--- config.mk ---
export PLATFORM = asap7
export DESIGN_NAME = pattern_serializer_flat
export DESIGN_NICKNAME = d
export VERILOG_FILES = /design/src/rtl/pattern_serializer_if.sv /design/src/rtl/pattern_serializer.sv /design/src/flat_wrapper.sv
export SDC_FILE = /design/constraint.sdc
export NUM_CORES = 1
export LEC_CHECK = 0
export BUFFER_PORTS_ARGS = -buffer_cell BUFx4_ASAP7_75t_R
export CAP_MARGIN = 30
export CORE_UTILIZATION = 57
export CORNER = BC
export DETAILED_ROUTE_END_ITERATION = 10
export GPL_TIMING_DRIVEN = 1
export PLACE_DENSITY = 0.81
export SLEW_MARGIN = 20
export SYNTH_ARGS = -nofsm -noshare
export SYNTH_HDL_FRONTEND = slang
export SYNTH_SLANG_ARGS = --single-unit
--- constraint.sdc ---
# times in ps, capacitances in fF
create_clock -name clk -period 220 [get_ports clk]
set_input_delay 22 -clock clk [delete_from_list [all_inputs] [get_ports clk]]
set_output_delay 22 -clock clk [all_outputs]
set_load 0.5 [all_outputs]
--- src/rtl/pattern_serializer_if.sv ---
// Parallel pattern handshake into the serializer: producer offers a word, serializer accepts when ready.
interface pattern_serializer_if #(
  parameter int unsigned WIDTH = 8,
  parameter int unsigned LW    = $clog2(WIDTH) + 1
);
  logic             in_valid;
  logic [WIDTH-1:0] in_data;
  logic [LW-1:0]    in_len;
  logic             in_ready;

  modport master (output in_valid, output in_data, output in_len, input  in_ready);
  modport slave  (input  in_valid, input  in_data, input  in_len, output in_ready);
endinterface

--- src/rtl/pattern_serializer.sv ---
// Shifts an accepted pattern word out MSB-first on a single data line, then
// holds a run of zero gap cycles so consecutive patterns stay framed.
module pattern_serializer #(
  parameter int unsigned WIDTH      = 8,
  parameter int unsigned GAP_CYCLES = 2,
  parameter int unsigned LW         = $clog2(WIDTH) + 1
) (
  input  logic                 clk,
  input  logic                 rstn,
  pattern_serializer_if.slave  in_if,
  output logic                 data,
  output logic                 data_valid,
  output logic                 last,
  output logic                 busy,
  output logic [1:0]           state_out
);

  localparam int unsigned GW = (GAP_CYCLES < 2) ? 1 : $clog2(GAP_CYCLES + 1);

  typedef enum logic [1:0] {
    IDLE  = 2'd0,
    SHIFT = 2'd1,
    GAP   = 2'd2,
    BAD   = 2'd3
  } state_t;

  state_t           state;
  logic [WIDTH-1:0] sr;
  logic [LW-1:0]    bit_cnt;
  logic [GW-1:0]    gap_cnt;
  logic [LW-1:0]    eff_len;
  logic [WIDTH-1:0] aligned;

  // Zero or oversize lengths mean a full-width pattern; left-align so the first bit sits at the MSB.
  always_comb begin
    eff_len = in_if.in_len;
    if ((in_if.in_len == LW'(0)) || (in_if.in_len > LW'(WIDTH))) begin
      eff_len = LW'(WIDTH);
    end
    aligned = in_if.in_data << (LW'(WIDTH) - eff_len);
  end

  always_ff @(posedge clk or negedge rstn) begin
    if (!rstn) begin
      state      <= IDLE;
      sr         <= '0;
      bit_cnt    <= '0;
      gap_cnt    <= '0;
      data       <= 1'b0;
      data_valid <= 1'b0;
      last       <= 1'b0;
      busy       <= 1'b0;
      in_if.in_ready <= 1'b1;
      state_out  <= IDLE;
    end else begin
      case (state)
        IDLE: begin
          if (in_if.in_valid) begin
            state          <= SHIFT;
            sr             <= aligned;
            bit_cnt        <= eff_len;
            data           <= aligned[WIDTH-1];
            data_valid     <= 1'b1;
            last           <= (eff_len == LW'(1));
            busy           <= 1'b1;
            in_if.in_ready <= 1'b0;
            state_out      <= SHIFT;
          end
        end

        SHIFT: begin
          sr      <= sr << 1;
          bit_cnt <= bit_cnt - LW'(1);
          if (bit_cnt <= LW'(1)) begin
            data       <= 1'b0;
            data_valid <= 1'b0;
            last       <= 1'b0;
            if (GAP_CYCLES == 0) begin
              state          <= IDLE;
              busy           <= 1'b0;
              in_if.in_ready <= 1'b1;
              state_out      <= IDLE;
            end else begin
              state     <= GAP;
              gap_cnt   <= GW'(GAP_CYCLES);
              state_out <= GAP;
            end
          end else begin
            // Outputs present the bit that will be the MSB after this shift.
            data <= sr[WIDTH-2];
            last <= (bit_cnt == LW'(2));
          end
        end

        GAP: begin
          gap_cnt <= gap_cnt - GW'(1);
          if (gap_cnt <= GW'(1)) begin
            state          <= IDLE;
            busy           <= 1'b0;
            in_if.in_ready <= 1'b1;
            state_out      <= IDLE;
          end
        end

        default: begin
          state          <= IDLE;
          sr             <= '0;
          bit_cnt        <= '0;
          gap_cnt        <= '0;
          data           <= 1'b0;
          data_valid     <= 1'b0;
          last           <= 1'b0;
          busy           <= 1'b0;
          in_if.in_ready <= 1'b1;
          state_out      <= IDLE;
        end
      endcase
    end
  end

endmodule

--- src/flat_wrapper.sv ---
// flat-port wrapper written by rule: the top's interface ports become plain ports
module pattern_serializer_flat 
#(
  parameter int unsigned WIDTH      = 8,
  parameter int unsigned GAP_CYCLES = 2,
  parameter int unsigned LW         = $clog2(WIDTH) + 1
)
  (clk, rstn, data, data_valid, last, busy, state_out, in_if_in_valid, in_if_in_data, in_if_in_len, in_if_in_ready);
  pattern_serializer_if #(.WIDTH(WIDTH), .LW(LW)) in_if_i ();
  input  logic clk;
  input  logic rstn;
  output logic data;
  output logic data_valid;
  output logic last;
  output logic busy;
  output logic [1:0] state_out;
  input wire logic [$bits(in_if_i.in_valid)-1:0] in_if_in_valid;
  input wire logic [$bits(in_if_i.in_data)-1:0] in_if_in_data;
  input wire logic [$bits(in_if_i.in_len)-1:0] in_if_in_len;
  output wire logic [$bits(in_if_i.in_ready)-1:0] in_if_in_ready;
  assign in_if_i.in_valid = in_if_in_valid;
  assign in_if_i.in_data = in_if_in_data;
  assign in_if_i.in_len = in_if_in_len;
  assign in_if_in_ready = in_if_i.in_ready;
  pattern_serializer #(.WIDTH(WIDTH), .GAP_CYCLES(GAP_CYCLES), .LW(LW)) u_core (.clk(clk), .rstn(rstn), .in_if(in_if_i), .data(data), .data_valid(data_valid), .last(last), .busy(busy), .state_out(state_out));
endmodule
==> results by group, run 1 <==
Worst setup path
  – Crit path max fanout: 15
  – CP cell instances: INVx2 > AO21x1 > OA211x2 > AOI22x1
  – Startpoint types: flip-flop
  – Worst Setup SP: u_core.state_out[0]
  – Critical path's slowest cell: DFFASRHQNx1
  – CP Class: reg -> reg
  – CP required: 241 ps
  – Critical path buffers and inverters: 1
  – Crit path max-delay family: compound AO/OA/AOI/OAI gates
  – Critical Path AT: 222 ps
  – Worst r2r src: u_core.state_out[0]
  – Max stage delay on crit path: 62 ps
  – Crit. End Element: flip-flop

CTS
  – H-tree depth: 1
  – Clock transition at path regs: 26 ps
  – Clock Latency Late Sink: approximately 34 ps
  – CTS-repair resized insts: 0
  – Clock buffer depth: 2
  – TritonCTS Sinks: 20
  – CTS root buffer: BUFx2
  – CTS tree: built
  – CTS Buf Count: 3

Final layout
  – Fill cells: 196
  – Share of layout cells above drive strength 1: 0.294
  – Antenna cells: 0
  – Nets: 213
  – Synth-to-Final Area Change: 21.0%
  – Sequential cell area: 7.58 µm²
  – Multi-input gate area: 11.5 µm²
  – Final core area utilization: 0.703
  – Final instance area: 25.0 µm²

Power
  – Comb power frac: 0.565
  – Pwr dens: 33900 nW/µm²
  – Total power: roughly 0.85 mW
  – Clock power share: 0.096
  – Maximum VDD drop: 8.37 mV
  – Sequential share of power: 0.340
  – P_int: 0.519 mW
  – P_sw: 0.330 mW
  – Leakage: approximately 12 nW
  – Sw Ratio: 0.389

Timing
  – Final setup TNS: 0 ps
  – Final Skew: between 2 and 3 ps
  – Worst setup margin: 19.6 ps
  – Final min period: 200 ps
  – Relative slew slack: 0.759
  – Period utilisation layout: 0.911
  – Setup violators final: 0
  – Final Hold Viols: 0
  – Fmax achieved: 4990 MHz
  – Slew @ Worst Pin: about 77 ps
  – Final slew viol count: 0
  – Unrepaired setup endpoints after global routing: false

Routing
  – Vias: 1618
  – DRC: 0
  – Final wirelength: 410 µm
  – DR WL/cell: 1.70 µm
  – Initial drt markers: 42
  – Drt first pass iters: 4
  – Antenna-violating nets left: 0
  – Vias/cell: 6.71

Placed design
  – Final GP Congestion: 0.466
  – Placed inst area: 24.6 µm²
  – Port bufs: 21
  – Place WS: 24.8 ps
  – HPWL after DPL: 334 µm

Synth
  – Top_reg_cell synth: DFFASRHQNx1
  – Cells after synthesis: 156
  – Synth area leaders: DFFASRHQNx1 37%, AO21x1 7.6%, OA21x2 5.9%, AO221x1 4.2%, INVx1 4.0%
  – Distinct cells, synth: 30
  – Avg Inst Size Synth: 0.133 µm²
  – Area leader, netlist: DFFASRHQNx1
  – Mapped Area: 20.7 µm²
  – Register area share after synthesis: 0.367
  – Async SR Flop Fraction: 1.00
  – Area share of the largest cell type after synthesis: 0.367
  – Post-synthesis register bit count: 20
  – Syn. warnings: 1

GRT
  – GRT overflow: 0
  – Largest net degree at the start of global routing: 21
  – Number of global-route vias before repair: 1555
  – Total GRT Usage: 0.0839
  – First-pass GRT wire length: between 700 and 800 µm

Floorplan
  – # IOs: 22
  – Die Wd: 8.02 µm
  – Core Region: 35.6 µm²
  – Die height: 8.02 µm
  – Rows: 22
  – Initial Util: 0.581
  – Die area: 64.4 µm²

Run status
  – Status: finished, final reports clean

Job
  – Max-Cap Viols: 0

Worst hold path
  – Class of the worst hold path: in -> async
==> cell type report <==
cell class / instances / share of cell area
Sequential cell: 20 / 0.303
Tap cell: 44 / 0.0513
Tie cell: 20 / 0.0350
Inverter: 22 / 0.0402
Clock buffer: 4 / 0.0157
Timing Repair Buffer: 24 / 0.0956
Multi-Input combinational cell: 107 / 0.459
==> synth_stat cells, types with 4 or more instances <==
library cell	count
AO21x1	18
NAND2x1	7
AND2x2	5
OA21x2	12
INVx1	19
OAI21x1	6
AOI22x1	4
AO32x1	6
AO22x1	4
AOI21x1	7
DFFASRHQNx1	20
AO221x1	6
AND3x1	8
==> sequential cells by signal, summed over array words and instances (netlist names) <==
register and count:
u_core.data 1, u_core.in_if.in_ready 1, u_core.state_out 2, u_core.last 1, u_core.bit_cnt 4, u_core.sr 7
u_core.data_valid 1, u_core.gap_cnt 2, u_core.busy 1
==> layout by cell type (no fill, tap or decap), drive strengths merged, types with 3 or more instances in the layout <==
master     Yosys  layout
AND2           7       7
AND3           8       8
AO21          19      19
AO22           4       4
AO221          6       6
AO32           6       6
AOI21          7       7
AOI22          4       4
BUF            6      28
DFFASRHQN     20      20
INV           22      22
NAND2          7       7
NOR2           3       3
OA21          12      12
OAI21          6       6
OR2            3       3
OR3            3       3
TIEHI          1      20
==> worst paths after layout <==
| path | slack, ps | depth (start not counted) | to |
|---|---|---|---|
| max | 20 | 4 | u_core.sr[4] |
| min | 0.6 | 2 | u_core.bit_cnt[2] |
| max reg2reg | 20 | 4 | u_core.sr[4] |
| min reg2reg | 40 | 1 | u_core.sr[4] |
| max in group asynchronous | 193 | 2 | u_core.in_if.in_ready |
| min in group clk | 9 | 2 | u_core.state_out[0] |
==> metrics by stage <==
stage / hold slack (ps) / std cells
floorplan: -3.79 / 175
global placement: 31.0 / 236
detailed placement: 30.9 / 236
CTS: 1.41 / 241
global route: 0.637 / 241
finish: 0.610 / 241
==> logic make-up (layout without fill, tap and decap cells) <==
group	count (synthesis)	count (layout)	share of synthesized area
buffers and inverters	28	50	0.0755
other	1	20	0.00212
DFF	20	20	0.367
AOI/OAI and AO/OA	68	68	0.369
and+or+nand+nor	37	37	0.170
xor gates and xnor gates	2	2	0.0169
==> power by group through the flow <==
| stage | combinational (mW) | clock (mW) | sequential (mW) |
|---|---|---|---|
| 4_1_cts | 0.480 | 0.0810 | 0.288 |
| 3_5_place_dp | 0.479 | 0 | 0.293 |
| 3_3_place_gp | 0.471 | 0 | 0.290 |
| 6_report | 0.479 | 0.0815 | 0.288 |
| 2_1_floorplan | 0.396 | 0 | 0.277 |
| 5_1_grt | 0.502 | 0.0847 | 0.293 |
==> metal layers <==
metal | GRT usage | routed length [µm]
M7 | 0 | 0
M6 | 0 | 0
M5 | 0.0165 | 6
M4 | 0.0201 | 32
M3 | 0.190 | 225
M2 | 0.177 | 146
==> repair_timing <==
action	in CTS	in global routing
endpoints found under the hold margin	20	0
setup buffers	0	0
hold buffers	1	0
(Power assumes the default switching activity.)
==> inputs of run 2 (changes only) <==
--- a/config.mk
+++ b/config.mk
@@ -5,12 +5,14 @@
 export SDC_FILE = /design/constraint.sdc
 export NUM_CORES = 1
 export LEC_CHECK = 0
+export ABC_AREA = 1
 export BUFFER_PORTS_ARGS = -buffer_cell BUFx4_ASAP7_75t_R
 export CAP_MARGIN = 30
-export CORE_UTILIZATION = 57
+export CORE_UTILIZATION = 58
 export CORNER = BC
 export DETAILED_ROUTE_END_ITERATION = 10
 export GPL_TIMING_DRIVEN = 1
+export HOLD_SLACK_MARGIN = 8.0
 export PLACE_DENSITY = 0.81
 export SLEW_MARGIN = 20
 export SYNTH_ARGS = -nofsm -noshare
==> results by group, run 2 <==
Synth
  – Post-synthesis register bit count: 20 (unchanged)
  – Top post-synthesis cells by count: 23 x INVx1, 20 x DFFASRHQNx1, 19 x NOR2x1, 18 x AO21x1, 17 x NAND2x1 (was 20 x DFFASRHQNx1, 19 x INVx1, 18 x AO21x1, 12 x OA21x2, 8 x AND3x1)
  – Post-synthesis share of cell area spent on xor and xnor gates: 0.0228 (was 0.0169)
  – Top_reg_cell synth: DFFASRHQNx1 (unchanged)
  – Register area share after synthesis: 0.339 (was 0.367)
  – Simple-gate portion of the synthesized area: 0.253 (was 0.170)
  – Main combinational cell family by area after synthesis: compound AO/OA/AOI/OAI gates (unchanged)
  – Avg Inst Size Synth: 0.131 µm² (was 0.133 µm²)
  – Async SR Flop Fraction: 1.00 (unchanged)
  – Syn. warnings: 1 (unchanged)
  – Synth area leaders: DFFASRHQNx1 34%, NOR2x1 7.4%, AO21x1 7.0%, NAND2x1 6.6%, AOI21x1 5.2% (was DFFASRHQNx1 37%, AO21x1 7.6%, OA21x2 5.9%, AO221x1 4.2%, INVx1 4.0%)
  – Area leader, netlist: DFFASRHQNx1 (unchanged)
  – Area share of the largest cell type after synthesis: 0.339 (was 0.367)
  – Distinct cells, synth: 31 (was 30)
  – Most frequent cell after synthesis: INVx1 (was DFFASRHQNx1)
  – Mapped Area: 22.4 µm² (was 20.7 µm²)
  – Adder-cell area share of the yosys netlist: 0 (unchanged)
  – Compound-Gate Fraction of Synth Area: 0.284 (was 0.369)
  – Cells after synthesis: 171 (was 156)

GRT
  – First-pass GRT wire length: 646 µm (was 720 µm)
  – Total GRT Usage: 0.0733 (was 0.0839)
  – GR Util M2: 0.157 (was 0.177)
  – Largest net degree at the start of global routing: 21 (unchanged)
  – M3 GRT Util: 0.160 (was 0.190)
  – Top Usage Layer GRT: M3 (unchanged)
  – GRT overflow: 0 (unchanged)
  – Grt M4 use: 0.0221 (was 0.0201)
  – Number of global-route vias before repair: 1521 (was 1555)

Worst setup path
  – CP required: 244 ps (was 241 ps)
  – Max stage delay on crit path: 62 ps (about the same)
  – Crit path max fanout: 11 (was 15)
  – Critical Path AT: 194 ps (was 222 ps)
  – CP cell instances: AND2x2 > INVx1 > NOR2x2 > OAI21x1 > AOI21x1 (was INVx2 > AO21x1 > OA211x2 > AOI22x1)
  – Crit path max-delay family: flip-flops (was compound AO/OA/AOI/OAI gates)
  – Critical path buffers and inverters: 1 (unchanged)
  – Crit. End Element: flip-flop (unchanged)
  – Critical path's slowest cell: DFFASRHQNx1 (unchanged)
  – CP Class: reg -> reg (unchanged)
  – Startpoint types: flip-flop (unchanged)

Timing
  – Final slew viol count: 0 (unchanged)
  – Final min period: 170 ps (was 200 ps)
  – Final Skew: 3.37 ps (was 2.53 ps)
  – Setup violators final: 0 (unchanged)
  – Final Hold Viols: 0 (unchanged)
  – Period utilisation layout: 0.771 (was 0.911)
  – Final setup TNS: 0 ps (unchanged)
  – Fmax achieved: 5900 MHz (was 4990 MHz)
  – Slew @ Worst Pin: 66.1 ps (was 77.2 ps)
  – Unrepaired setup endpoints after global routing: false (unchanged)
  – Relative slew slack: 0.793 (was 0.759)

Final layout
  – Max reg flops: 7 (unchanged)
  – Nets: 230 (was 213)
  – Commonest non-fill, non-tap cell in the layout: INVx1 (was BUFx4)
  – Share of layout cells above drive strength 1: 0.257 (was 0.294)
  – Synth-to-Final Area Change: 18.3% (was 21.0%)
  – Largest regs: u_core.sr x7, u_core.bit_cnt x4 (unchanged)
  – Antenna cells: 0 (unchanged)
  – Most frequent cells in the layout: 23 x INVx1, 21 x BUFx4, 20 x DFFASRHQNx1, 20 x TIEHIx1, 19 x NOR2x1 (was 21 x BUFx4, 20 x DFFASRHQNx1, 20 x TIEHIx1)
  – Final core area utilization: 0.724 (was 0.703)
  – Biggest register: u_core.sr (unchanged)

Run status
  – Status: finished, final reports clean (unchanged)

Floorplan
  – Die Wd: 8.21 µm (was 8.02 µm)
  – # IOs: 22 (unchanged)
  – Die area: 67.4 µm² (was 64.4 µm²)
  – Die height: 8.21 µm (was 8.02 µm)
  – Rows: 22 (unchanged)
  – Initial Util: 0.612 (was 0.581)
  – Core Region: 36.6 µm² (was 35.6 µm²)

Job
  – Max-Cap Viols: 0 (unchanged)

CTS
  – Clock Latency Late Sink: 35 ps (was 34 ps)
  – Clock buffer depth: 2 (unchanged)
  – CTS tree: built (unchanged)
  – Clock transition at path regs: 27 ps (was 26 ps)
  – CTS Buf Count: 3 (unchanged)
  – TritonCTS Sinks: 20 (unchanged)
  – CTS root buffer: BUFx2 (unchanged)
  – H-tree depth: 1 (unchanged)

Power
  – Maximum VDD drop: 8.18 mV (was 8.37 mV)
  – Leakage: 12.7 nW (was 11.7 nW)
  – Pwr dens: 34300 nW/µm² (was 33900 nW/µm²)

Routing
  – Vias: 1567 (was 1618)
  – Final wirelength: 380 µm (was 410 µm)
  – Antenna-violating nets left: 0 (unchanged)
  – Initial drt markers: 33 (was 42)
  – Drt first pass iters: 3 (was 4)
  – M3 routed WL: 200 µm (was 225 µm)
  – DRC: 0 (unchanged)
  – M2 Wirelength: 138 µm (was 146 µm)
  – M4 Wirelength: 36 µm (was 32 µm)
  – DR WL/cell: 1.47 µm (was 1.70 µm)
  – Vias/cell: 6.07 (was 6.71)

Placed design
  – Final GP Congestion: 0.486 (was 0.466)
  – Port bufs: 21 (unchanged)
  – HPWL after DPL: 316 µm (was 334 µm)

Worst hold path
  – Class of the worst hold path: in -> reg (was in -> async)
## run 2: changes by cell type after synthesis, moves of 5 or more
cell | previous run | this run
NAND2x1 | 7 | 17
AND3x1 | 8 | 3
NOR2x1 | 3 | 19
NAND3x1 | 0 | 5
OA21x2 | 12 | 5
AO221x1 | 6 | 1
## run 2: path summary, 6_finish.rpt
check | startpoint | endpoint | slack, ps | depth (start not counted)
worst max register to register | u_core.state_out[1] | u_core.sr[4] | 50 | 5
worst max-delay path | u_core.state_out[1] | u_core.sr[4] | 50 | 5
max in group asynchronous | rstn | u_core.in_if.in_ready | 168 | 3
worst min-delay path | in_if_in_valid | u_core.state_out[0] | 17 | 3
min in group asynchronous | rstn | u_core.busy | 18 | 3
worst min register to register | u_core.in_if.in_ready | u_core.in_if.in_ready | 40 | 1
## run 2: logic make-up after synthesis
family                 count (synthesis)
AO/OA/AOI/OAI                         57
XOR/XNOR                               3
buffers and inverters                 33
flip-flops                            20
other                                  1
AND/OR/NAND/NOR                       57
## run 2: routing by layer
layer | vias up | share of wire
M7 | - | 0
M6 | 0 | 0
M5 | 0 | 0.013
M4 | 5 | 0.095
M3 | 75 | 0.53
M2 | 860 | 0.36
M1 | 627 | -
## run 2: through the flow
step / instance area (µm²) / total power [mW] / instances / hold WS, ps / worst slack, ps
4_1_cts: 26.5 / 0.912 / 258 / 16.6 / 52.4
2_1_floorplan: 23.2 / 0.753 / 190 / -3.79 / 57.1
5_1_grt: 26.5 / 0.942 / 258 / 15.8 / 45.6
6_report: 26.5 / 0.909 / 258 / 16.8 / 50.4
3_3_place_gp: 26.0 / 0.837 / 251 / 31.4 / 57.1
3_5_place_dp: 26.0 / 0.846 / 251 / 31.3 / 54.5
## run 2: timing repair
action | CTS | global route
setup buffers | 0 | 0
hold buffers | 3 | 0
hold endpoints to repair | 21 | 0
gates resized for setup | 0 | 0
endpoints found under the setup margin | 0 | 0
## run 2: power by group
| group | total (mW) | switching [mW] | internal [mW] | leakage (nW) |
|---|---|---|---|---|
| combinational | 0.562 | 0.309 | 0.253 | 10.3 |
| clock | 0.0660 | 0.0448 | 0.0212 | 0.179 |
| sequential | 0.280 | 0.0514 | 0.229 | 2.27 |
## run 2: worst reg2reg max path, stage by stage (launching register included)
cell and delay (ps):
DFFASRHQNx1 62, AND2x2 33, INVx1 17, NOR2x2 22, OAI21x1 15, AOI21x1 10
## run 2: layout make-up
type / instances / area (µm²)
fill: 194 / 10.1
multi-input combinational: 117 / 12.5
tie: 20 / 0.875
timing repair buffer: 25 / 2.45
inverter: 28 / 1.46
sequential: 20 / 7.58
clock inverter: 1 / 0.0729
tap: 44 / 1.28
clock buffer: 3 / 0.219
==> inputs of run 3 (changes only) <==
==> constraint.sdc (replaced) <==
# times in ps, capacitances in fF
create_clock -name clk -period 170 [get_ports clk]
set_input_delay 17 -clock clk [delete_from_list [all_inputs] [get_ports clk]]
set_output_delay 17 -clock clk [all_outputs]
set_load 0.5 [all_outputs]
==> results by group, run 3 (synthesized netlist as in run 2, its figures left out) <==
Timing
  – Slew @ Worst Pin: 66.8 ps (was 66.1 ps)
  – Final slew viol count: 0 (unchanged)
  – Final Hold Viols: 0 (unchanged)
  – Final min period: 164 ps (was 170 ps)
  – Fmax achieved: 6100 MHz (was 5900 MHz)
  – Period utilisation layout: 0.964 (was 0.771)
  – Relative slew slack: 0.791 (was 0.793)
  – Unrepaired setup endpoints after global routing: false (unchanged)
  – Final setup TNS: 0 ps (unchanged)
  – Setup violators final: 0 (unchanged)
  – Final Skew: 2.69 ps (was 3.37 ps)

Power
  – Maximum VDD drop: 12.5 mV (was 8.18 mV)
  – Leakage: 13.1 nW (was 12.7 nW)
  – Clock power share: 0.087 (was 0.073)
  – P_sw: 0.524 mW (was 0.405 mW)
  – Sw Ratio: 0.432 (was 0.446)
  – Comb power frac: 0.614 (was 0.619)
  – Pwr dens: 45000 nW/µm² (was 34300 nW/µm²)
  – P_int: 0.688 mW (was 0.503 mW)
  – Sequential share of power: 0.299 (was 0.308)

Placed design
  – Placed insts: 255 (was 251)
  – Final GP Congestion: 0.525 (was 0.486)
  – HPWL after DPL: 325 µm (was 316 µm)
  – Port bufs: 21 (unchanged)

Worst setup path
  – CP required: 192 ps (was 244 ps)
  – R2r setup slk: 6 ps (was 50 ps)
  – Crit path max fanout: 10 (was 11)
  – Crit. End Element: flip-flop (unchanged)
  – R2R depth: 5 (unchanged)
  – CP Class: reg -> reg (unchanged)
  – RR Endpoint: u_core.bit_cnt[1] (was u_core.sr[4])
  – Startpoint types: flip-flop (unchanged)
  – Worst r2r src: u_core.state_out[1] (unchanged)
  – Worst Setup SP: u_core.state_out[1] (unchanged)
  – Critical Path AT: 186 ps (was 194 ps)
  – Worst setup endpoint: u_core.bit_cnt[1] (was u_core.sr[4])

Floorplan
  – Rows: 22 (unchanged)
  – Die Wd: 8.21 µm (unchanged)
  – Die height: 8.21 µm (unchanged)
  – Initial Util: 0.612 (unchanged)
  – # IOs: 22 (unchanged)
  – Core Region: 36.6 µm² (unchanged)
  – Die area: 67.4 µm² (unchanged)

CTS
  – CTS root buffer: BUFx2 (unchanged)
  – Clock buffer depth: 2 (unchanged)
  – Clock Latency Late Sink: 34 ps (was 35 ps)
  – CTS tree: built (unchanged)
  – TritonCTS Sinks: 20 (unchanged)
  – Clock transition at path regs: 26 ps (was 27 ps)
  – CTS-repair resized insts: 0 (unchanged)
  – Setup bufs post-CTS: 0 (unchanged)
  – H-tree depth: 1 (unchanged)
  – CTS Buf Count: 3 (unchanged)

Routing
  – Vias/cell: 6.04 (was 6.07)
  – Drt first pass iters: 2 (was 3)
  – Initial drt markers: 26 (was 33)
  – Antenna-violating nets left: 0 (unchanged)
  – Final wirelength: 390 µm (was 380 µm)
  – DR WL/cell: 1.49 µm (was 1.47 µm)
  – DRC: 0 (unchanged)
  – Vias: 1583 (was 1567)

Final layout
  – Max reg flops: 7 (unchanged)
  – Nets: 234 (was 230)
  – Commonest non-fill, non-tap cell in the layout: INVx1 (unchanged)
  – Share of layout cells above drive strength 1: 0.271 (was 0.257)
  – Synth-to-Final Area Change: 20.3% (was 18.3%)
  – Largest regs: u_core.sr x7, u_core.bit_cnt x4 (unchanged)
  – Post-route insts no fill: 262 (was 258)
  – Antenna cells: 0 (unchanged)
  – Most frequent cells in the layout: 23 x INVx1, 21 x BUFx4, 20 x DFFASRHQNx1, 20 x TIEHIx1, 19 x NOR2x1 (unchanged)
  – Biggest register: u_core.sr (unchanged)

GRT
  – Number of global-route vias before repair: 1551 (was 1521)
  – Largest net degree at the start of global routing: 21 (unchanged)
  – GRT overflow: 0 (unchanged)
  – Total GRT Usage: 0.0774 (was 0.0733)
  – First-pass GRT wire length: 680 µm (was 646 µm)

Worst hold path
  – Class of the worst hold path: in -> reg (unchanged)

Job
  – Max-Cap Viols: 0 (unchanged)

Run status
  – Status: finished, final reports clean (unchanged)
run 3: cell count changes in the layout (fill, tap and decap cells not counted):
cell   delta
BUFx3     +4
BUFx8     +1
INVx3     -1
run 3: how the worst min path moves through the flow:
stage | startpoint | cells past startpoint | slack [ps] | endpoint
2_1_floorplan | rstn | 0 | -9 | u_core.in_if.in_ready
4_1_cts | in_if_in_data[0] | 3 | 11 | u_core.sr[0]
3_5_place_dp | rstn | 1 | 26 | u_core.gap_cnt[0]
6_report | in_if_in_data[0] | 3 | 11 | u_core.sr[0]
3_3_place_gp | rstn | 1 | 26 | u_core.gap_cnt[0]
5_1_grt | in_if_in_data[0] | 3 | 10 | u_core.sr[0]
run 3: metrics by stage:
step | total power [mW] | area (µm²) | utilization | hold slack [ps] | setup WS [ps]
2_1_floorplan | 0.974 | 23.2 | - | -8.79 | 7.14
3_5_place_dp | 1.11 | 26.3 | 0.720 | 26.2 | 10.3
3_3_place_gp | 1.10 | 26.3 | 0.720 | 26.2 | 11.1
6_report | 1.21 | 26.9 | 0.736 | 11.5 | 6.18
4_1_cts | 1.22 | 26.9 | 0.736 | 11.3 | 6.71
5_1_grt | 1.26 | 26.9 | 0.736 | 9.89 | 1.82
run 3: area by class of cell:
| class | instances | area, µm² |
|---|---|---|
| clock buffers | 4 | 0.394 |
| fillers | 198 | 9.64 |
| inverters | 28 | 1.46 |
| multi-input cells | 117 | 12.5 |
| flip-flops and latches | 20 | 7.58 |
| well taps | 44 | 1.28 |
| tie cells | 20 | 0.875 |
| repair buffers | 29 | 2.80 |
run 3: per-layer routing:
layer | global-route usage | routed length (µm)
M2 | 0.159 | 142
M3 | 0.177 | 210
M4 | 0.0184 | 31
M5 | 0.0193 | 5
M6 | 0 | 0
M7 | 0 | 0
run 3: critical path, cell delays in order (launching register included):
cell	delay (ps)
DFFASRHQNx1	63
AO21x2	29
INVx2	17
AO21x1	16
AND2x2	14
AO21x1	11
run 3: what timing repair did:
item                                   CTS  global route
endpoints found under the hold margin   21             0
setup endpoints to repair                0             0
hold buffers                             3             0
run 3: power groups by stage:
stage | combinational, mW | clock, mW | sequential (mW)
after global placement | 0.732 | 0 | 0.366
after global routing | 0.779 | 0.112 | 0.367
after CTS | 0.746 | 0.107 | 0.363
after detailed placement | 0.742 | 0 | 0.368
final | 0.744 | 0.106 | 0.362
after floorplan | 0.614 | 0 | 0.360
